Note: the PDK is modified. The flow below ran on ASAP7 with modified .lib files, in which the cells' delays, pin capacitances and power were randomly rescaled. The results are therefore not those of the original ASAP7. The other PDK files (.lef, .gds, wire RC) are unchanged.

<file path="src/rtl/minicpu_stack_alu.sv">
// minicpu_stack_alu: DEPTH-entry, WIDTH-bit register-stack ALU for the MiniCPU sequencer.
// Define MINICPU_STACK_ALU_MUL_EN to build the multi-cycle shift-add MUL (I=10011).
module minicpu_stack_alu #(
  parameter int WIDTH = 6,
  parameter int DEPTH = 8,
  parameter int CW    = $clog2(DEPTH + 1)
) (
  input  logic             Clk,
  input  logic             Rst,
  input  logic             CE,
  input  logic [4:0]       I,
  input  logic             Ld,
  input  logic [WIDTH-1:0] DI,
  input  logic [WIDTH-1:0] Op,
  input  logic             ErrClr,
  output logic [WIDTH-1:0] A,
  output logic [WIDTH-1:0] B,
  output logic [WIDTH-1:0] C,
  output logic             Z,
  output logic             Cy,
  output logic [CW-1:0]    Cnt,
  output logic             Full,
  output logic             Empty,
  output logic             Ovf,
  output logic             Unf,
  output logic             Busy,
  output logic             Done
);

  logic [WIDTH-1:0] stk_q [DEPTH];
  logic [WIDTH-1:0] stk_d [DEPTH];
  logic             cy_q, cy_d;
  logic             ovf_q, ovf_d;
  logic             unf_q, unf_d;
  logic [CW-1:0]    cnt_q, cnt_d;

  logic             busy;
  logic             do_push, do_pop, wr_tos, do_swap, do_rot;
  logic [WIDTH-1:0] push_val, tos_val;
  logic [CW-1:0]    need;
  logic [WIDTH:0]   alu_sum;
  logic             ovf_err, unf_err;

`ifdef MINICPU_STACK_ALU_MUL_EN
  localparam int SW = $clog2(WIDTH);

  typedef enum logic {S_IDLE, S_MUL} state_e;
  state_e             state_q, state_d;
  logic [SW-1:0]      step_q, step_d;
  logic [2*WIDTH-1:0] acc_q, acc_d;
  logic [2*WIDTH-1:0] mcand_q, mcand_d;
  logic [WIDTH-1:0]   mplier_q, mplier_d;
  logic               mul_start, mul_fin;
  logic               done_q;

  always_ff @(posedge Clk or posedge Rst) begin
    if (Rst) state_q <= S_IDLE;
    else     state_q <= state_d;
  end

  always_comb begin
    state_d = state_q;
    case (state_q)
      S_IDLE: if (mul_start) state_d = S_MUL;
      S_MUL:  if (mul_fin)   state_d = S_IDLE;
      default: state_d = S_IDLE;
    endcase
  end

  always_comb begin
    busy    = (state_q == S_MUL);
    mul_fin = busy && (step_q == SW'(WIDTH - 1));
  end

  // One partial product per cycle; the final step's sum is written straight to A/B.
  always_comb begin
    acc_d    = acc_q;
    mcand_d  = mcand_q;
    mplier_d = mplier_q;
    step_d   = step_q;
    if (mul_start) begin
      acc_d    = '0;
      mcand_d  = {{WIDTH{1'b0}}, stk_q[0]};
      mplier_d = stk_q[1];
      step_d   = '0;
    end else if (busy) begin
      acc_d    = acc_q + (mplier_q[0] ? mcand_q : {2*WIDTH{1'b0}});
      mcand_d  = mcand_q << 1;
      mplier_d = mplier_q >> 1;
      step_d   = step_q + 1'b1;
    end
  end

  always_ff @(posedge Clk or posedge Rst) begin
    if (Rst) begin
      acc_q    <= '0;
      mcand_q  <= '0;
      mplier_q <= '0;
      step_q   <= '0;
      done_q   <= 1'b0;
    end else begin
      acc_q    <= acc_d;
      mcand_q  <= mcand_d;
      mplier_q <= mplier_d;
      step_q   <= step_d;
      done_q   <= mul_fin;
    end
  end

  assign Done = done_q;
`else
  assign busy = 1'b0;
  assign Done = 1'b0;
`endif

  always_comb begin
    do_push  = 1'b0;
    do_pop   = 1'b0;
    wr_tos   = 1'b0;
    do_swap  = 1'b0;
    do_rot   = 1'b0;
    push_val = '0;
    tos_val  = '0;
    need     = '0;
    alu_sum  = '0;
    cy_d     = cy_q;
`ifdef MINICPU_STACK_ALU_MUL_EN
    mul_start = 1'b0;
`endif
    if (CE && !busy) begin
      if (Ld) begin
        do_push  = 1'b1;
        push_val = DI;
      end else begin
        case (I)
          5'b00011, 5'b00100: begin
            do_pop = 1'b1;
            need   = CW'(1);
          end
          5'b00110: begin
            do_push  = 1'b1;
            push_val = Op;
          end
          5'b01000, 5'b01001: begin
            if (I[0]) alu_sum = {1'b0, stk_q[1]} + {1'b0, ~stk_q[0]} + {{WIDTH{1'b0}}, cy_q};
            else      alu_sum = {1'b0, stk_q[1]} + {1'b0, stk_q[0]}  + {{WIDTH{1'b0}}, cy_q};
            do_pop  = 1'b1;
            wr_tos  = 1'b1;
            tos_val = alu_sum[WIDTH-1:0];
            cy_d    = alu_sum[WIDTH];
            need    = CW'(2);
          end
          5'b01010, 5'b01011, 5'b01100: begin
            do_pop = 1'b1;
            wr_tos = 1'b1;
            need   = CW'(2);
            case (I[2:0])
              3'b010:  tos_val = stk_q[1] & stk_q[0];
              3'b011:  tos_val = stk_q[1] | stk_q[0];
              default: tos_val = stk_q[1] ^ stk_q[0];
            endcase
          end
          5'b01101: begin
            wr_tos  = 1'b1;
            tos_val = {cy_q, stk_q[0][WIDTH-1:1]};
            cy_d    = stk_q[0][0];
            need    = CW'(1);
          end
          5'b01110: begin
            wr_tos  = 1'b1;
            tos_val = {stk_q[0][WIDTH-2:0], cy_q};
            cy_d    = stk_q[0][WIDTH-1];
            need    = CW'(1);
          end
          5'b10000: begin
            do_push  = 1'b1;
            push_val = stk_q[0];
            need     = CW'(1);
          end
          5'b10001: begin
            do_swap = 1'b1;
            need    = CW'(2);
          end
          5'b10010: begin
            do_rot = 1'b1;
            need   = CW'(3);
          end
`ifdef MINICPU_STACK_ALU_MUL_EN
          5'b10011: begin
            mul_start = 1'b1;
            need      = CW'(2);
          end
`endif
          default: ;
        endcase
      end
    end
  end

  // Net-pop ALU ops pop first, then overwrite the new TOS with the result.
  always_comb begin
    stk_d   = stk_q;
    cnt_d   = cnt_q;
    ovf_err = 1'b0;
    unf_err = (cnt_q < need);
    if (do_push) begin
      for (int unsigned k = 1; k < DEPTH; k++) stk_d[k] = stk_q[k-1];
      stk_d[0] = push_val;
      if (cnt_q == CW'(DEPTH)) ovf_err = 1'b1;
      else                     cnt_d   = cnt_q + 1'b1;
    end
    if (do_pop) begin
      for (int unsigned k = 0; k < DEPTH - 1; k++) stk_d[k] = stk_q[k+1];
      if (cnt_q != '0) cnt_d = cnt_q - 1'b1;
    end
    if (wr_tos) stk_d[0] = tos_val;
    if (do_swap) begin
      stk_d[0] = stk_q[1];
      stk_d[1] = stk_q[0];
    end
    if (do_rot) begin
      stk_d[0] = stk_q[2];
      stk_d[1] = stk_q[0];
      stk_d[2] = stk_q[1];
    end
`ifdef MINICPU_STACK_ALU_MUL_EN
    if (mul_fin) begin
      stk_d[0] = acc_d[WIDTH-1:0];
      stk_d[1] = acc_d[2*WIDTH-1:WIDTH];
    end
`endif
    ovf_d = ovf_err | (ovf_q & ~(CE & ErrClr));
    unf_d = unf_err | (unf_q & ~(CE & ErrClr));
  end

  always_ff @(posedge Clk or posedge Rst) begin
    if (Rst) begin
      for (int unsigned k = 0; k < DEPTH; k++) stk_q[k] <= '0;
      cy_q  <= 1'b0;
      cnt_q <= '0;
      ovf_q <= 1'b0;
      unf_q <= 1'b0;
    end else begin
      for (int unsigned k = 0; k < DEPTH; k++) stk_q[k] <= stk_d[k];
      cy_q  <= cy_d;
      cnt_q <= cnt_d;
      ovf_q <= ovf_d;
      unf_q <= unf_d;
    end
  end

  assign A     = stk_q[0];
  assign B     = stk_q[1];
  assign C     = stk_q[2];
  assign Z     = (stk_q[0] == '0);
  assign Cy    = cy_q;
  assign Cnt   = cnt_q;
  assign Full  = (cnt_q == CW'(DEPTH));
  assign Empty = (cnt_q == '0);
  assign Ovf   = ovf_q;
  assign Unf   = unf_q;
  assign Busy  = busy;

endmodule

</file>
<file path="config.mk">
export PLATFORM = asap7
export DESIGN_NAME = minicpu_stack_alu
export DESIGN_NICKNAME = d
export VERILOG_FILES = /design/src/rtl/minicpu_stack_alu.sv
export SDC_FILE = /design/constraint.sdc
export NUM_CORES = 1
export LEC_CHECK = 0
export BC_NLDM_LIB_FILES = /design/modified/asap7sc7p5t_AO_RVT_FF_nldm_211120.lib /design/modified/asap7sc7p5t_INVBUF_RVT_FF_nldm_220122.lib /design/modified/asap7sc7p5t_OA_RVT_FF_nldm_211120.lib /design/modified/asap7sc7p5t_SIMPLE_RVT_FF_nldm_211120.lib /design/modified/asap7sc7p5t_SEQ_RVT_FF_nldm_220123.lib
export CORE_AREA = 3 3 14.9 15.1
export CORNER = BC
export DETAILED_ROUTE_END_ITERATION = 8
export DIE_AREA = 0 0 17.9 18.1
export DONT_BUFFER_PORTS = 1
export PLACE_DENSITY = 0.71
export SETUP_SLACK_MARGIN = 15.0
export SLEW_MARGIN = 30
export SYNTH_ARGS = -nofsm -noshare
export SYNTH_HDL_FRONTEND = slang
export SYNTH_SLANG_ARGS = --single-unit
</file>
<file path="constraint.sdc">
# times in ps, capacitances in fF
create_clock -name Clk -period 187 [get_ports Clk]
set_input_delay 37.4 -clock Clk [delete_from_list [all_inputs] [get_ports Clk]]
set_output_delay 37.4 -clock Clk [all_outputs]
set_load 2 [all_outputs]
</file>
<file path="asap7_excerpts/config.mk">
# Excerpt of asap7/config.mk
# The design's config.mk overrides what is set with ?=.
export DONT_USE_CELLS          = *x1p*_ASAP7* *xp*_ASAP7*
export DONT_USE_CELLS          += SDF* ICG*
export IO_PLACER_H             ?= M4
export IO_PLACER_V             ?= M5
export MIN_ROUTING_LAYER       ?= M2
export MIN_CLK_ROUTING_LAYER   ?= M4
export MAX_ROUTING_LAYER       ?= M7
</file>
<file path="asap7_excerpts/tech.lef">
# Excerpt of asap7/lef/asap7_tech_1x_201209.lef
LAYER M2
  TYPE ROUTING ;
  DIRECTION HORIZONTAL ;
  WIDTH 0.018 ;
  PITCH 0.045 0.036 ;
END M2
LAYER M3
  TYPE ROUTING ;
  DIRECTION VERTICAL ;
  PITCH 0.036 ;
  WIDTH 0.018 ;
END M3
LAYER M4
  TYPE ROUTING ;
  DIRECTION HORIZONTAL ;
  PITCH 0.048 ;
  WIDTH 0.024 ;
END M4
LAYER M5
  TYPE ROUTING ;
  DIRECTION VERTICAL ;
  PITCH 0.048 ;
  WIDTH 0.024 ;
END M5
LAYER M6
  TYPE ROUTING ;
  DIRECTION HORIZONTAL ;
  PITCH 0.064 ;
  WIDTH 0.032 ;
END M6
LAYER M7
  TYPE ROUTING ;
  DIRECTION VERTICAL ;
  PITCH 0.064 ;
  WIDTH 0.032 ;
  TYPE ROUTING ;
  DIRECTION VERTICAL ;
END M7
# Excerpt of asap7/lef/asap7sc7p5t_28_R_1x_220121a.lef
SITE asap7sc7p5t
  CLASS CORE ;
  SIZE 0.054 BY 0.270 ;
END asap7sc7p5t
</file>
<file path="asap7_excerpts/setRC.tcl">
# Excerpt of asap7/setRC.tcl
# kohm/um and fF/um, for estimates until the routed wires are extracted.
set_layer_rc -layer M2 -resistance 4.62311E-02 -capacitance 1.84542E-01
set_layer_rc -layer M3 -resistance 3.63251E-02 -capacitance 1.53955E-01
set_layer_rc -layer M4 -resistance 2.03083E-02 -capacitance 1.89434E-01
set_layer_rc -layer M5 -resistance 1.93005E-02 -capacitance 1.71593E-01
set_layer_rc -layer M6 -resistance 1.18619E-02 -capacitance 1.76146E-01
set_layer_rc -layer M7 -resistance 1.25311E-02 -capacitance 1.47030E-01
set_wire_rc -signal -resistance 3.23151E-02 -capacitance 1.73323E-01
set_wire_rc -clock -resistance 5.13971E-02 -capacitance 1.44549E-01
</file>
<file path="asap7_excerpts/modified/cells.lib">
/* modified .lib: these are not the original PDK's values */
/* Excerpt of the modified library that the flow read. Cells: for some kinds of gate, the type with
   the most instances after synthesis (run 1). It also covers part of the worst setup path after
   synthesis (run 1). Some of that path's arcs have their delay table, with only the index points
   near the path's slews and loads. Of an arc's conditions, only those that set its delay on the
   path are kept. Further tables are examples, with their first few index points only. Units and
   nominal conditions, the same in each file, are given once. Everything else is left out. */
/* /design/modified/asap7sc7p5t_AO_RVT_FF_nldm_211120.lib (modified) */
library (asap7sc7p5t_AO_RVT_FF_nldm_211120) {
  delay_model : table_lookup;
  capacitive_load_unit (1,ff);
  leakage_power_unit : "1pW";
  time_unit : "1ps";
  voltage_unit : "1V";
  nom_voltage : 0.77;
  lu_table_template (delay_template_7x7_x1) {
    variable_1 : input_net_transition;
    variable_2 : total_output_net_capacitance;
  }
  cell (AO21x1_ASAP7_75t_R) {
    area : 0.08748;
    leakage_power () {
      value : 137.785;
    }
    pin (Y) {
      direction : output;
      function : "(A1 * A2) + (B)";
      max_capacitance : 46.08;
      timing () {
        related_pin : "A2";
        timing_sense : positive_unate;
        timing_type : combinational;
        cell_fall (delay_template_7x7_x1) {
          index_1 ("5, 10");
          index_2 ("0.72, 1.44");
          values ( \
            "10.546, 12.2391", \
            "11.6179, 13.3045" \
          );
        }
      }
    }
    pin (A1) {
      direction : input;
      capacitance : 0.824611;
      rise_capacitance : 0.824611;
      fall_capacitance : 0.813424;
    }
    pin (A2) {
      direction : input;
      capacitance : 0.84345;
      rise_capacitance : 0.84345;
      fall_capacitance : 0.843221;
    }
    pin (B) {
      direction : input;
      capacitance : 0.843836;
      rise_capacitance : 0.833668;
      fall_capacitance : 0.843836;
    }
  }
}
/* /design/modified/asap7sc7p5t_INVBUF_RVT_FF_nldm_220122.lib (modified) */
library (asap7sc7p5t_INVBUF_RVT_FF_nldm_211120) {
  lu_table_template (delay_template_7x7_x1) {
    variable_1 : input_net_transition;
    variable_2 : total_output_net_capacitance;
  }
  power_lut_template (power_template_7x7_x1) {
    variable_1 : input_transition_time;
    variable_2 : total_output_net_capacitance;
  }
  cell (BUFx2_ASAP7_75t_R) {
    area : 0.0729;
    leakage_power () {
      value : 173.957;
    }
    pin (Y) {
      direction : output;
      function : "A";
      max_capacitance : 92.16;
      timing () {
        related_pin : "A";
        timing_sense : positive_unate;
        timing_type : combinational;
        cell_fall (delay_template_7x7_x1) {
          index_1 ("20, 40, 80");
          index_2 ("2.88, 5.76, 11.52");
          values ( \
            "12.6352, 14.9843, 19.2609", \
            "15.6632, 18.0925, 22.4252", \
            "19.8821, 22.3782, 26.8309" \
          );
        }
      }
      internal_power () {
        related_pin : "A";
        rise_power (power_template_7x7_x1) {
          index_1 ("5, 10, 20");
          index_2 ("1.44, 2.88, 5.76");
          values ( \
            "0.229813, 0.240301, 0.251432", \
            "0.222934, 0.232066, 0.242663", \
            "0.217094, 0.223474, 0.22915" \
          );
        }
      }
    }
    pin (A) {
      direction : input;
      capacitance : 0.732843;
      rise_capacitance : 0.732843;
      fall_capacitance : 0.732417;
    }
  }
  cell (INVx1_ASAP7_75t_R) {
    area : 0.04374;
    leakage_power () {
      value : 73.0603;
    }
    pin (Y) {
      direction : output;
      function : "!A";
      max_capacitance : 46.08;
      timing () {
        related_pin : "A";
        timing_sense : negative_unate;
        timing_type : combinational;
        cell_rise (delay_template_7x7_x1) {
          index_1 ("5, 10, 20, 40");
          index_2 ("1.44, 2.88, 5.76");
          values ( \
            "4.26332, 6.56316, 11.0993", \
            "5.26345, 7.55292, 12.1127", \
            "6.93276, 9.64458, 14.2067", \
            "9.23172, 12.8644, 18.3652" \
          );
        }
      }
    }
    pin (A) {
      direction : input;
      capacitance : 0.868319;
      rise_capacitance : 0.868271;
      fall_capacitance : 0.868319;
    }
  }
}
/* /design/modified/asap7sc7p5t_OA_RVT_FF_nldm_211120.lib (modified) */
library (asap7sc7p5t_OA_RVT_FF_nldm_211120) {
  lu_table_template (delay_template_7x7_x1) {
    variable_1 : input_net_transition;
    variable_2 : total_output_net_capacitance;
  }
  power_lut_template (power_template_7x7_x1) {
    variable_1 : input_transition_time;
    variable_2 : total_output_net_capacitance;
  }
  cell (OA211x2_ASAP7_75t_R) {
    area : 0.11664;
    pin (Y) {
      direction : output;
      function : "(A1 * B * C) + (A2 * B * C)";
      max_capacitance : 92.16;
      timing () {
        related_pin : "A2";
        timing_sense : positive_unate;
        timing_type : combinational;
        cell_fall (delay_template_7x7_x1) {
          index_1 ("5, 10");
          index_2 ("1.44, 2.88, 5.76");
          values ( \
            "13.5798, 15.2861, 18.0589", \
            "14.3701, 16.0696, 18.8461" \
          );
        }
      }
    }
    pin (A1) {
      direction : input;
      capacitance : 0.676458;
      rise_capacitance : 0.670799;
      fall_capacitance : 0.676458;
    }
    pin (A2) {
      direction : input;
      capacitance : 0.713024;
      rise_capacitance : 0.712584;
      fall_capacitance : 0.713024;
    }
    pin (B) {
      direction : input;
      capacitance : 0.546271;
      rise_capacitance : 0.546271;
      fall_capacitance : 0.537864;
    }
    pin (C) {
      direction : input;
      capacitance : 0.559076;
      rise_capacitance : 0.559076;
      fall_capacitance : 0.548928;
    }
  }
  cell (OAI21x1_ASAP7_75t_R) {
    area : 0.11664;
    leakage_power () {
      value : 219.779;
    }
    pin (Y) {
      direction : output;
      function : "(!A1 * !A2) + (!B)";
      max_capacitance : 46.08;
      internal_power () {
        related_pin : "B";
        when : "(!A1 * A2)";
        rise_power (power_template_7x7_x1) {
          index_1 ("5, 10");
          index_2 ("0.72, 1.44");
          values ( \
            "0.694913, 0.70835", \
            "0.678815, 0.686923" \
          );
        }
      }
    }
    pin (A1) {
      direction : input;
      capacitance : 1.54901;
      rise_capacitance : 1.54901;
      fall_capacitance : 1.53115;
    }
    pin (A2) {
      direction : input;
      capacitance : 1.34865;
      rise_capacitance : 1.34701;
      fall_capacitance : 1.34865;
    }
    pin (B) {
      direction : input;
      capacitance : 1.72361;
      rise_capacitance : 1.72284;
      fall_capacitance : 1.72361;
    }
  }
}
/* /design/modified/asap7sc7p5t_SIMPLE_RVT_FF_nldm_211120.lib (modified) */
library (asap7sc7p5t_SIMPLE_RVT_FF_nldm_250407) {
  lu_table_template (delay_template_7x7) {
    variable_1 : input_net_transition;
    variable_2 : total_output_net_capacitance;
  }
  cell (AND2x2_ASAP7_75t_R) {
    area : 0.08748;
    cell_leakage_power : 180.037;
    leakage_power () {
      value : 180.037;
    }
    pin (Y) {
      direction : output;
      function : "(A * B)";
      max_capacitance : 92.16;
      timing () {
        related_pin : "A";
        timing_sense : positive_unate;
        timing_type : combinational;
        cell_fall (delay_template_7x7) {
          index_1 ("5, 10, 20");
          index_2 ("1.44, 2.88, 5.76");
          values ( \
            "10.5001, 12.102, 14.825", \
            "11.7078, 13.3097, 16.036", \
            "14.0691, 15.6719, 18.4011" \
          );
        }
      }
    }
    pin (A) {
      direction : input;
      capacitance : 0.757806;
      rise_capacitance : 0.757806;
      fall_capacitance : 0.742676;
    }
    pin (B) {
      direction : input;
      capacitance : 0.773195;
      rise_capacitance : 0.772026;
      fall_capacitance : 0.773195;
    }
  }
  cell (FAx1_ASAP7_75t_R) {
    area : 0.20412;
    pin (CON) {
      direction : output;
      function : "(!A * !B) + (!A * !CI) + (!B * !CI)";
      max_capacitance : 46.08;
      timing () {
        related_pin : "A";
        timing_sense : negative_unate;
        timing_type : combinational;
        when : "(!B * CI)";
        cell_fall (delay_template_7x7) {
          index_1 ("10, 20");
          index_2 ("1.44, 2.88");
          values ( \
            "11.839, 16.3881", \
            "13.4013, 17.9546" \
          );
        }
      }
    }
    pin (SN) {
      direction : output;
      function : "(A * B * !CI) + (A * !B * CI) + (!A * B * CI) + (!A * !B * !CI)";
      max_capacitance : 46.08;
    }
    pin (A) {
      direction : input;
      capacitance : 2.738;
      rise_capacitance : 2.738;
      fall_capacitance : 2.73548;
    }
    pin (B) {
      direction : input;
      capacitance : 3.00425;
      rise_capacitance : 2.99987;
      fall_capacitance : 3.00425;
    }
    pin (CI) {
      direction : input;
      capacitance : 2.21273;
      rise_capacitance : 2.20971;
      fall_capacitance : 2.21273;
    }
  }
  cell (MAJx2_ASAP7_75t_R) {
    area : 0.13122;
    cell_leakage_power : 181.365;
    leakage_power () {
      value : 181.365;
    }
    pin (Y) {
      direction : output;
      function : "(A * B) + (A * C) + (B * C)";
      max_capacitance : 92.16;
    }
    pin (A) {
      direction : input;
      capacitance : 0.884519;
      rise_capacitance : 0.884519;
      fall_capacitance : 0.884109;
    }
    pin (B) {
      direction : input;
      capacitance : 1.67594;
      rise_capacitance : 1.66113;
      fall_capacitance : 1.67594;
    }
    pin (C) {
      direction : input;
      capacitance : 1.44326;
      rise_capacitance : 1.43984;
      fall_capacitance : 1.44326;
    }
  }
  cell (NAND2x1_ASAP7_75t_R) {
    area : 0.08748;
    cell_leakage_power : 91.2785;
    leakage_power () {
      value : 91.2785;
    }
    pin (Y) {
      direction : output;
      function : "(!A) + (!B)";
      max_capacitance : 46.08;
      timing () {
        related_pin : "A";
        timing_sense : negative_unate;
        timing_type : combinational;
        cell_rise (delay_template_7x7) {
          index_1 ("5, 10");
          index_2 ("0.72, 1.44, 2.88");
          values ( \
            "6.66925, 8.39119, 11.7384", \
            "8.07882, 9.81105, 13.181" \
          );
        }
      }
    }
    pin (A) {
      direction : input;
      capacitance : 1.19767;
      rise_capacitance : 1.19767;
      fall_capacitance : 1.16029;
    }
    pin (B) {
      direction : input;
      capacitance : 1.19941;
      rise_capacitance : 1.19762;
      fall_capacitance : 1.19941;
    }
  }
  cell (NOR2x1_ASAP7_75t_R) {
    area : 0.08748;
    cell_leakage_power : 100.462;
    leakage_power () {
      value : 100.462;
    }
    pin (Y) {
      direction : output;
      function : "(!A * !B)";
      max_capacitance : 46.08;
      timing () {
        related_pin : "A";
        timing_sense : negative_unate;
        timing_type : combinational;
        cell_rise (delay_template_7x7) {
          index_1 ("5, 10, 20");
          index_2 ("0.72, 1.44");
          values ( \
            "4.87375, 6.23068", \
            "5.74918, 7.14942", \
            "6.87701, 8.54648" \
          );
        }
      }
    }
    pin (A) {
      direction : input;
      capacitance : 1.34001;
      rise_capacitance : 1.29488;
      fall_capacitance : 1.34001;
    }
    pin (B) {
      direction : input;
      capacitance : 1.35815;
      rise_capacitance : 1.35815;
      fall_capacitance : 1.35574;
    }
  }
  cell (OR2x2_ASAP7_75t_R) {
    area : 0.08748;
    pin (Y) {
      direction : output;
      function : "(A) + (B)";
      max_capacitance : 92.16;
      timing () {
        related_pin : "B";
        timing_sense : positive_unate;
        timing_type : combinational;
        cell_fall (delay_template_7x7) {
          index_1 ("20, 40");
          index_2 ("1.44, 2.88");
          values ( \
            "20.33, 22.7191", \
            "24.8487, 27.3249" \
          );
        }
      }
    }
    pin (A) {
      direction : input;
      capacitance : 0.694684;
      rise_capacitance : 0.679428;
      fall_capacitance : 0.694684;
    }
    pin (B) {
      direction : input;
      capacitance : 0.692171;
      rise_capacitance : 0.692171;
      fall_capacitance : 0.69148;
    }
  }
  cell (OR3x1_ASAP7_75t_R) {
    area : 0.08748;
    cell_leakage_power : 89.5522;
    leakage_power () {
      value : 89.5522;
    }
    pin (Y) {
      direction : output;
      function : "(A) + (B) + (C)";
      max_capacitance : 46.08;
    }
    pin (A) {
      direction : input;
      capacitance : 0.790971;
      rise_capacitance : 0.790971;
      fall_capacitance : 0.789485;
    }
    pin (B) {
      direction : input;
      capacitance : 0.741956;
      rise_capacitance : 0.727767;
      fall_capacitance : 0.741956;
    }
    pin (C) {
      direction : input;
      capacitance : 0.781984;
      rise_capacitance : 0.766127;
      fall_capacitance : 0.781984;
    }
  }
  cell (TIEHIx1_ASAP7_75t_R) {
    area : 0.04374;
    cell_leakage_power : 1.29727;
    leakage_power () {
      value : 1.29727;
    }
    pin (H) {
      direction : output;
      function : "1";
    }
  }
  cell (XNOR2x2_ASAP7_75t_R) {
    area : 0.16038;
    cell_leakage_power : 277.857;
    leakage_power () {
      value : 277.857;
    }
    pin (Y) {
      direction : output;
      function : "(A * B) + (!A * !B)";
      max_capacitance : 92.16;
      timing () {
        related_pin : "A";
        timing_sense : non_unate;
        timing_type : combinational;
        cell_rise (delay_template_7x7) {
          index_1 ("5, 10, 20");
          index_2 ("1.44, 2.88");
          values ( \
            "13.0632, 14.4917", \
            "13.7911, 15.223", \
            "15.0651, 16.4952" \
          );
        }
      }
    }
    pin (A) {
      direction : input;
      capacitance : 1.30951;
      rise_capacitance : 1.30175;
      fall_capacitance : 1.30951;
    }
    pin (B) {
      direction : input;
      capacitance : 1.22735;
      rise_capacitance : 1.22735;
      fall_capacitance : 1.11104;
    }
  }
}
/* /design/modified/asap7sc7p5t_SEQ_RVT_FF_nldm_220123.lib (modified) */
library (asap7sc7p5t_SEQ_RVT_FF_nldm_220123) {
  lu_table_template (delay_template_7x7) {
    variable_1 : input_net_transition;
    variable_2 : total_output_net_capacitance;
  }
  power_lut_template (passive_power_template_7x1) {
    variable_1 : input_transition_time;
  }
  cell (DFFASRHQNx1_ASAP7_75t_R) {
    area : 0.37908;
    leakage_power () {
      value : 434.73;
    }
    pin (QN) {
      direction : output;
      function : "IQN";
      max_capacitance : 46.08;
      timing () {
        related_pin : "CLK";
        timing_sense : non_unate;
        timing_type : rising_edge;
        cell_fall (delay_template_7x7) {
          index_1 ("5, 10, 20");
          index_2 ("2.88, 5.76, 11.52");
          values ( \
            "32.2621, 38.909, 49.6287", \
            "33.3232, 39.9682, 50.6875", \
            "35.2584, 41.9037, 52.6211" \
          );
        }
      }
    }
    pin (CLK) {
      direction : input;
      capacitance : 0.588688;
      rise_capacitance : 0.588688;
      fall_capacitance : 0.588461;
      internal_power () {
        when : "(!D * !RESETN * !SETN * !QN)";
        rise_power (passive_power_template_7x1) {
          index_1 ("5, 10, 20");
          values ( \
            "0.478335, 0.471414, 0.46471" \
          );
        }
      }
    }
    pin (D) {
      direction : input;
      capacitance : 0.729412;
      rise_capacitance : 0.729412;
      fall_capacitance : 0.725998;
    }
    pin (RESETN) {
      direction : input;
      capacitance : 0.939404;
      rise_capacitance : 0.939404;
      fall_capacitance : 0.936355;
    }
    pin (SETN) {
      direction : input;
      capacitance : 1.36242;
      rise_capacitance : 1.35967;
      fall_capacitance : 1.36242;
    }
    ff (IQN,IQNN) {
      clear : "!SETN";
      clocked_on : "CLK";
      next_state : "!D";
      preset : "!RESETN";
    }
  }
}
</file>
(results with the modified .lib)
* After elaboration in Yosys (flattened, before gate mapping)
Index checks and enable logic that the tools add are counted.
** Word-level totals
- Register bits after elaboration :: 55
- Bits of input ports :: 22
- Output and inout bits :: 30
- Word-level logic and storage cells :: 102
** Cells by class
- Add/sub/neg operators :: 6
- Order comparisons :: 1
- Equality and inequality tests :: 17
- Mux-type cells :: 38
- Bitwise operators :: 11
- Reductions and logical operators :: 17
** Operator list (number)
- 48-bit two-way mux :: 1
- 42-bit two-way mux :: 1
- 5-bit by 4-bit == test with 1-bit output, second input constant :: 7
- 6-bit two-way mux :: 5
- 6-bit one-hot mux with 2 select lines :: 2
- 6-bit one-hot mux with 4 select lines :: 1
- 18-bit two-way mux :: 1
- 1-bit two-way mux :: 17
- 4-bit two-way mux :: 4
- 5-bit == test, second input constant :: 3
- 6-bit by 6-bit adder with 7-bit output :: 2
- 7-bit by 1-bit adder with 7-bit output :: 2
- 7-bit OR reduction :: 2
- 12-bit two-way mux :: 1
- 5-bit by 3-bit == test with 1-bit output, second input constant :: 2
- 4-bit nonzero test :: 2
- 7-bit two-way mux :: 1
- 7-bit inequality test, second input constant :: 1
- 6-bit bitwise AND :: 1
- 3-bit by 2-bit == test with 1-bit output, second input constant :: 2
- 6-bit logical NOT :: 1
- 6-bit NOT :: 1
- 6-bit bitwise OR :: 1
- 2-bit one-hot mux with 3 select lines :: 1
- other kinds (21) :: 28

* Longest topological paths before layout
Gate-level depths: netlist (run 1).
- Depth after elaboration :: 10
- Depth in mapped cells :: 12
- Mapped depth without buffers :: 11

* Worst setup path before layout (run 1)
No wires, ideal clock.
- Kind :: reg-to-reg
- Start :: register stk_q (netlist bit A[0])
- End :: register cy_q (netlist: Cy)
- Library setup time :: 3.2 ps
- Arrival time :: 209.5 ps
- Required time :: 183.8 ps
- Slack :: -25.7 ps
- Cell stages (with the launch flop) :: 13
- Path buffers :: 1
- Period minus slack after synthesis :: 212.7 ps
- Cell sequence :: DFFASRHQNx1 > BUFx2 > INVx1 > FAx1 > INVx1 > FAx1 > OR2x2 > AO221x1 > AO21x1 > OA211x2 > OA211x2 > OR4x1 > AND2x2
** On the way
- Word-level cells in the longest chain between the ends :: 5
- Elaborated cells on any way between the ends :: 7
- Those cells by class :: add/sub: 4; mux: 2; bitwise: 1
** RTL lines
- from (decl) :: RTL line 30 : logic [WIDTH-1:0] stk_q [DEPTH];
- 6-bit NOT :: RTL line 145 : if (I[0]) alu_sum = {1'b0, stk_q[1]} + {1'b0, ~stk_q[0]} + {{WIDTH{1'b0}}, cy_q};
- 6-bit by 6-bit adder with 7-bit output :: RTL line 145
- 7-bit by 1-bit adder with 7-bit output :: RTL line 145
- 7-bit two-way mux :: RTL line 145
- 1-bit one-hot mux with 3 select lines (*) :: RTL line 135 : case (I)
- to (signal assigned) :: RTL line 245 : cy_q <= cy_d;
- to (decl) :: RTL line 32 : logic cy_q, cy_d;
Every way passes the cells marked *; elsewhere a longest branch is shown, timed or not.
A chain may end at the register's enable or synchronous reset.

* Worst setup path after layout (run 1)
- Start :: register stk_q (netlist bit B[0])
- End :: register cy_q (netlist: Cy)
** On the way
- Word-level cells in the longest chain between the ends :: 4
- Elaborated cells on any way between the ends :: 6
- Those cells by class :: add/sub: 4; mux: 2
** RTL lines (RTL line)
- 6-bit by 6-bit adder with 7-bit output, on equally long branches :: 146, 145
- 7-bit by 1-bit adder with 7-bit output, on equally long branches :: 146, 145
- 7-bit two-way mux (*) :: 145
- 1-bit one-hot mux with 3 select lines (*) :: 135
Marked as above.

* The excerpt's cells in the synthesized netlist (run 1)
** Cells by type
- DFFASRHQNx1 :: number 55, area 20.849 um2
- BUFx2 :: number 48, area 3.499 um2
- INVx1 :: number 39, area 1.706 um2
- OAI21x1 :: number 36, area 4.199 um2
- AO21x1 :: number 32, area 2.799 um2
- NAND2x1 :: number 29, area 2.537 um2
- OA211x2 :: number 15, area 1.750 um2
- AND2x2 :: number 12, area 1.050 um2
- OR3x1 :: number 12, area 1.050 um2
- NOR2x1 :: number 9, area 0.787 um2
- XNOR2x2 :: number 7, area 1.123 um2
- MAJx2 :: number 5, area 0.656 um2
- FAx1 :: number 4, area 0.816 um2
- OR2x2 :: number 3, area 0.262 um2
- TIEHIx1 :: number 1, area 0.044 um2
- types not in the excerpt (32) :: number 154, area 19.523 um2
- total :: number 461, area 62.650 um2

* Cell delays on the worst setup path before layout (run 1)
No wires, ideal clock.
** Start of the path
- Kind :: reg-to-reg
- Launch clock arrival :: 0.0 ps
** Arc by arc
- DFFASRHQNx1 :: arc CLK to QN, edge in and out rise to fall, input transition 0.0 ps, fanout 2, load 3.47 fF, cell delay 32.6 ps
- BUFx2 :: arc A to Y, edge in and out fall to fall, input transition 20.4 ps, fanout 8, load 8.79 fF, cell delay 17.3 ps
- INVx1 :: arc A to Y, edge in and out fall to rise, input transition 15.3 ps, fanout 2, load 3.47 fF, cell delay 9.6 ps
- FAx1 :: arc A to CON, edge in and out rise to fall, input transition 14.2 ps, fanout 2, load 1.71 fF, cell delay 13.4 ps
- INVx1 :: arc A to Y, edge in and out fall to rise, input transition 24.8 ps, fanout 1, load 2.21 fF, cell delay 9.0 ps
- FAx1 :: arc CI to CON, edge in and out rise to fall, input transition 11.4 ps, fanout 3, load 2.24 fF, cell delay 14.8 ps
- OR2x2 :: arc B to Y, edge in and out fall to fall, input transition 25.6 ps, fanout 1, load 0.76 fF, cell delay 20.5 ps
- AO221x1 :: arc B1 to Y, edge in and out fall to fall, input transition 6.6 ps, fanout 2, load 1.42 fF, cell delay 17.0 ps
- AO21x1 :: arc A2 to Y, edge in and out fall to fall, input transition 9.7 ps, fanout 1, load 0.55 fF, cell delay 11.2 ps
- OA211x2 :: arc C to Y, edge in and out fall to fall, input transition 5.0 ps, fanout 1, load 0.71 fF, cell delay 15.7 ps
- OA211x2 :: arc A2 to Y, edge in and out fall to fall, input transition 5.7 ps, fanout 1, load 0.74 fF, cell delay 12.9 ps
- OR4x1 :: arc C to Y, edge in and out fall to fall, input transition 5.8 ps, fanout 1, load 0.74 fF, cell delay 24.7 ps
- AND2x2 :: arc A to Y, edge in and out fall to fall, input transition 9.8 ps, fanout 1, load 0.73 fF, cell delay 10.9 ps
** At the end point
- Arrival time :: 209.5 ps
- Required time :: 183.8 ps
- Slack :: -25.7 ps

(results with the modified .lib)
==> results of run 1 <==
-- cell usage after synthesis (2+ instances only) --
cell type,number
AND2x2,12
AND3x1,11
AND4x1,4
AO21x1,32
AO221x1,5
AO22x1,4
AO32x1,4
AOI211x1,2
AOI21x1,4
AOI221x1,2
AOI22x1,4
BUFx2,48
BUFx3,6
BUFx6f,3
DFFASRHQNx1,55
FAx1,4
INVx1,39
INVx2,3
MAJx2,5
NAND2x1,29
NAND2x2,2
NAND3x1,3
NOR2x1,9
OA211x2,15
OA21x2,30
OA222x2,3
OA22x2,28
OAI21x1,36
OAI22x1,18
OR2x2,3
OR3x1,12
OR4x1,2
OR5x1,2
XNOR2x2,7
XOR2x2,3
-- layout make-up --
class / count / area (sq um) / area share (%)
clock buffer: 6 / 0.583 / 0.869
clock inverter: 2 / 0.190 / 0.282
inverter: 44 / 2.07 / 3.08
multi-input combinational: 302 / 34.9 / 52.0
sequential: 55 / 20.8 / 31.1
tap: 86 / 2.51 / 3.74
tie: 57 / 2.49 / 3.71
timing repair buffer: 36 / 3.50 / 5.21
-- sequential cells by signal, indices dropped and copies added, names as in the netlist --
register,count
C,6
A,6
Ovf,1
Cnt,4
stk_q,30
Unf,1
B,6
Cy,1
-- logic make-up after synthesis --
logic type      count (synthesis)
buf+inv                       102
simple gates                   93
fa+ha+maj                       9
flops                          55
xor+xnor                       10
other cells                     2
compound gates                190
-- final timing paths --
kind | start | to | slack [ps]
max | B[0]$_DFFE_PP0P_ | Cy$_DFFE_PP0P_ | -9
max reg2reg | B[0]$_DFFE_PP0P_ | Cy$_DFFE_PP0P_ | -9
min in group asynchronous | Rst | Cnt[1]$_DFF_PP0_ | 13
min reg2reg | stk_q[22]$_DFFE_PP0P_ | stk_q[22]$_DFFE_PP0P_ | 29
min | CE | A[5]$_DFFE_PP0P_ | 13
max in group asynchronous | Rst | A[5]$_DFFE_PP0P_ | 126
-- what timing repair did --
action	4_1_cts	5_1_grt
setup endpoints to repair	3	5
cloned	0	0
setup buffers	1	7
resized for setup	0	2
pin swaps	2	6
-- metal layers --
layer  track usage (%)  routed length (um)  up-vias
M1                   -                   -     1643
M2                11.2                 484     2630
M3                11.4                 769      349
M4                2.15                 187       72
M5                2.02                  76        0
M6                   0                   0        0
M7                   0                   0        -
-- power by group through the flow --
stage	Combinational [mW]	Sequential, mW	Clock [mW]
2_1_floorplan	0.997	0.936	0
6_report	1.06	0.966	0.259
4_1_cts	1.03	0.966	0.264
5_1_grt	1.10	0.976	0.273
3_3_place_gp	1.01	0.975	0
3_5_place_dp	1.02	0.980	0
-- cells in the final DEF, fill, tap and decap left out, drive strengths merged, types with 7 or more instances in the layout --
cell / instances
AO21: 33
DFFASRHQN: 55
OA21: 30
AND2: 13
BUF: 42
OAI22: 18
AND3: 11
OR3: 13
INV: 46
XNOR2: 7
OA22: 28
TIEHI: 55
NOR2: 9
OAI21: 36
OA211: 15
NAND2: 31
-- metrics by stage --
step	hold WS, ps	instance area, sq um	TNS (ps)
2_1_floorplan	27.3	65.1	-25.5
3_3_place_gp	28.1	65.6	-15.1
3_5_place_dp	28.6	65.6	-19.4
4_1_cts	10.8	66.5	-15.5
5_1_grt	11.6	67.1	-23.9
6_report	12.8	67.1	-13.2
==> summary.txt, run 1 <==
Yosys
  • Cell accounting for the most synthesized area: DFFASRHQNx1
  • Primary FF master, synth: DFFASRHQNx1
  • Seq cells post-synth: 55
  • Xor/xnor share of the synthesized area: roughly 2.6%
  • Adder and majority cell fraction of the synthesized area: 2.35%
  • Combined area of all synthesized cells: around 63 sq um
  • Async SR Flop Fraction: between 90% and 100%
  • Number of warning messages in the yosys log: 1
  • Number of distinct library cells after synthesis: 47
  • Share of Yosys cell area claimed by the top area cell type: 33.3%
  • Share of synthesized cell area in and, or, nand and nor gates: 14.0%
  • Cells after synthesis: 461
  • Ranking of synthesized cells by area: DFFASRHQNx1, OAI21x1, OA22x2
  • Area fraction in compound gates after synthesis: between 30% and 40%
  • Sequential-to-total area share from yosys stat: 33.3%
  • Mean cell area of the mapped netlist: around 0.14 sq um
  • Combinational family with the most area after synthesis: compound AO/OA/AOI/OAI gates

Floorplan
  • DIE AREA: ~320 sq um
  • Die span in y: 18.1 um
  • Effective utilization at floorplan: ~46%
  • DIE WIDTH: about 18 um
  • I/O pins: 52
  • Core Area: ~140 sq um
  • Floorplan row count: 43

Drt
  • Total number of vias: roughly 4700
  • Routed length per instance: 2.58 um
  • Number of remaining DRC errors: 0
  • Remaining number of nets flagged by the antenna check after routing: 0
  • Avg Vias per Cell: roughly 8.0
  • DRC violation total after the first TritonRoute iteration: 107
  • Final routed wirelength across all metal layers: ~1.5 mm
  • Length of the first detailed-routing pass in iterations: 4

Worst setup path
  • Kind of capture point of the worst setup path: flop
  • Worst Path Max Fanout: 3
  • Kind of start point of the critical path: flop
  • Number of cells on the worst reg-to-reg path: 10
  • Required time at the worst-slack endpoint: about 210 ps
  • Path length in cells of the critical path: 10
  • Sum of buffers and inverters on the critical path: 1
  • Critical-path cell with the highest stage delay: DFFASRHQNx1
  • Critical setup path kind: reg2reg
  • Max stage delay on crit path: ~37 ps
  • Arrival time reported for the critical path endpoint: about 220 ps
  • Cell class contributing the biggest share of worst-path delay: compound AO/OA/AOI/OAI gates
  • Cell-by-cell trace of the critical path: FAx1 > INVx1 > FAx1 > OR2x2 > AO221x1 > AO21x1 > OA211x2 > OA211x2 > OR4x1 > AND2x2

GRT
  • Global-route wire length before repair: 2.29 mm
  • Global route overflow: 0
  • Vias in the first global route: 4125
  • Maximum number of pins on one net before global-route repair: 56
  • Global-route usage over all layers: approximately 5.5%

STA
  • Setup repair after global routing missed its margin: true
  • Post-route minimum period: about 200 ps
  • Highest attainable clock frequency: roughly 5 GHz
  • Setup WS post-layout: -9.35 ps
  • Max-slew headroom: between 50% and 60%
  • Max-slew violation count: 0
  • Slew at the pin with the worst max-slew slack: roughly 150 ps
  • Worst clock skew: around 2.6 ps
  • Final-report setup violation count: 2
  • Hold violation count in the final report: 0
  • Fin crit share: 105%

Finish
  • Filler cell count in the final layout: between 600 and 700
  • Area overhead of the layout relative to synthesis: 7.14%
  • Number of antenna repair diodes: 0
  • Utilization after layout: roughly 49%
  • Share of post-route cells with drive strength above 1: between 30% and 40%
  • Number of nets at the end of the flow: between 500 and 600
  • Number of standard cells in the final layout excluding fillers: 588

Pwr
  • Total internal power: roughly 1.4 mW
  • Part of the power in the clock network: between 10 and 15%
  • Switching power share of the total: a little under two fifths
  • Fraction of power consumed by sequential logic: a little over two fifths
  • Highest ir drop seen on vdd: approximately 0.0086 V
  • Combinational cell fraction of total power: between 40% and 50%
  • Power per cell area: ~34000 nW/um^2
  • Sum of internal, switching and leakage power: 2.28 mW
  • Net Sw Power: slightly below 0.9 mW
  • Static power due to leakage: approximately 66 nW

CTS
  • Clk buf depth: 2
  • TritonCTS Buffers: 5
  • Clock-pin slew on the worst setup and hold paths: approximately 16 ps
  • H-tree Lvls: 2
  • Number of hold buffers added after CTS: 0
  • CTS tree: built
  • Root Buffer: BUFx4
  • Clock insertion delay at the later pin of the skew report: between 20 and 30 ps
  • Clock tree sinks: 55

Placed design
  • Final HPWL DP: 1.14 mm
  • Routability congestion estimate from global placement: between 0.5 and 0.6
  • Count of buffers from port buffering: 0
  • Instance count after placement with tap cells included: approximately 570
  • Worst slack at placement: -9.71 ps

Hold path
  • Hold Path Depth: 2
  • Path type of the worst min-delay path: in2reg

Job
  • Max Cap Violations: 0

Outcome
  • Outcome: finished with violations
  • Violations in the final reports: setup timing
(Power assumes the default switching activity.)
==> run 2: changes to the inputs <==
- CORE_AREA: 3 3 14.9 15.1 -> 0.8 0.8 12.7 12.9
- DIE_AREA: 0 0 17.9 18.1 -> 0 0 13.5 13.7
- SLEW_MARGIN: 30 -> 20
(results with the modified .lib)
==> run 2 against run 1 <==
Compared with the run above:
- the flow still finishes with violations (setup timing)
- non-clock buffer count is 1 lower
- final cell count increased by 0.17%
- setup slack gained 1.0 ps
- flip-flop and latch count did not move
- via count is 1.6% lower
- routed wire length is 7.7% lower
- clock-buffer cell count did not move
- clock power is 5% higher
- register-to-register slack hardly changed
- utilization shrank 1.4 points
- total power shrank 0.85%
- largest power group unchanged
==> summary.txt, run 2 (synthesized netlist as in run 1, its figures left out) <==
Outcome
  • Outcome: finished with violations
  • Violations in the final reports: setup timing

CTS
  • TritonCTS Buffers: 5
  • Clock insertion delay at the later pin of the skew report: 30 ps
  • Root Buffer: BUFx4
  • Clk buf depth: 2
  • Clock tree sinks: 55
  • H-tree Lvls: 2
  • Number of hold buffers added after CTS: 0
  • CTS tree: built
  • Clock-pin slew on the worst setup and hold paths: roughly 17 ps

Finish
  • Register with the highest flop count: stk_q
  • Number of nets at the end of the flow: roughly 530
  • Share of post-route cells with drive strength above 1: 32.3%
  • Utilization after layout: 47.5%
  • Fin area: 67.0 sq um
  • Number of antenna repair diodes: 0
  • Most used cells in the layout excluding fill and tap cells: DFFASRHQNx1, TIEHIx1, INVx1
  • Largest register FFs: 30
  • Area overhead of the layout relative to synthesis: 7.01%

Floorplan
  • DIE AREA: 185 sq um
  • DIE WIDTH: 13.5 um
  • Die span in y: 13.7 um
  • Floorplan row count: 44
  • Effective utilization at floorplan: about 44%
  • Core Area: between 100 and 150 sq um
  • I/O pins: 52

GRT
  • Maximum number of pins on one net before global-route repair: 26
  • Global-route usage over all layers: a little under a tenth
  • Global-route wire length before repair: 2.17 mm
  • Vias in the first global route: about 4100
  • Global route overflow: 0

STA
  • Max-slew headroom: between 70% and 80%
  • Final-report setup violation count: 2
  • Setup repair after global routing missed its margin: true
  • Highest attainable clock frequency: 5.12 GHz
  • Max-slew violation count: 0
  • Total Neg Setup Slack: -16.3 ps
  • Hold violation count in the final report: 0
  • Slew at the pin with the worst max-slew slack: ~80 ps
  • Post-route minimum period: 195 ps
  • Worst clock skew: about 3 ps
  • Setup WS post-layout: -8.34 ps
  • Fin crit share: 104%

Pwr
  • Power per cell area: approximately 34000 nW/um^2
  • Highest ir drop seen on vdd: 0.00631 V
  • Static power due to leakage: around 66 nW

Worst setup path
  • Required time at the worst-slack endpoint: between 200 and 250 ps
  • Worst Path Max Fanout: 2
  • Critical setup path kind: reg2reg
  • Kind of capture point of the worst setup path: flop
  • Kind of start point of the critical path: flop
  • Arrival time reported for the critical path endpoint: ~220 ps

Placed design
  • Routability congestion estimate from global placement: roughly 0.58
  • Cell area reported after detailed placement: ~66 sq um
  • Count of buffers from port buffering: 0
  • Final HPWL DP: between 1 and 1.5 mm

Drt
  • Routed length per instance: roughly 2.4 um
  • Remaining number of nets flagged by the antenna check after routing: 0
  • Length of the first detailed-routing pass in iterations: 4
  • Final routed wirelength across all metal layers: roughly 1.4 mm
  • Total number of vias: ~4600
  • Avg Vias per Cell: 7.84
  • DRC violation total after the first TritonRoute iteration: 234
  • Number of remaining DRC errors: 0

Job
  • Max Cap Violations: 0

Hold path
  • Path type of the worst min-delay path: in2reg
-- run 2: cell count changes in the layout (fill, tap and decap cells not counted), sizes merged --
cell / delta
BUF: -1
-- run 2: worst max-delay path: stages (launching register included) --
cell         delay [ps]
DFFASRHQNx1          37
BUFx3                13
FAx1                 24
FAx1                 20
MAJx2                19
MAJx2                16
AO22x1               16
XNOR2x2              13
NAND2x1               5
AO21x1               13
AOI22x1               8
-- run 2: timing repair --
action                     4_1_cts  5_1_grt
setup endpoints to repair        4        5
setup buffers                    4        0
pin swaps                        4        1
resized for setup                1        0
-- run 2: final timing paths --
| path | startpoint | slack, ps | cells past startpoint | end |
|---|---|---|---|---|
| max in group asynchronous | Rst | 124 | 2 | C[2]$_DFFE_PP0P_ |
| min | CE | 13 | 2 | A[5]$_DFFE_PP0P_ |
| max | Cy$_DFFE_PP0P_ | -8 | 10 | A[4]$_DFFE_PP0P_ |
| max reg2reg | Cy$_DFFE_PP0P_ | -8 | 10 | A[4]$_DFFE_PP0P_ |
| min in group asynchronous | Rst | 17 | 1 | stk_q[3]$_DFFE_PP0P_ |
| min reg2reg | stk_q[14]$_DFFE_PP0P_ | 28 | 1 | stk_q[14]$_DFFE_PP0P_ |
-- run 2: power by group --
part           internal (mW)  switching (mW)  total, mW  leakage (nW)
clock network          0.100           0.173      0.273          1.36
logic                  0.542           0.482       1.02          50.6
registers              0.770           0.196      0.966          14.1
-- run 2: metal layers --
metal	routed length (um)	GRT usage (%)
M2	495	21.6
M3	689	18.2
M4	176	3.63
M5	39	2.34
M6	0	0
M7	0	0
-- run 2: area by class of cell --
type                    count  area (sq um)
repair buffers             35          3.27
inverters                  44          2.07
clock buffers               6         0.685
multi-input cells         302          34.9
tie cells                  57          2.49
fillers                   729          74.1
flip-flops and latches     55          20.8
clock inverters             2         0.175
well taps                  88          2.57
-- run 2: through the flow --
| step | cells | hold slack [ps] | power, mW | worst slack [ps] |
|---|---|---|---|---|
| after floorplan | 516 | 27.3 | 1.93 | -18.1 |
| after global placement | 577 | 28.1 | 1.97 | -8.29 |
| after detailed placement | 577 | 28.4 | 1.99 | -9.73 |
| after CTS | 589 | 12.6 | 2.27 | -7.07 |
| after global routing | 589 | 11.7 | 2.32 | -15.0 |
| final | 589 | 12.6 | 2.26 | -8.34 |
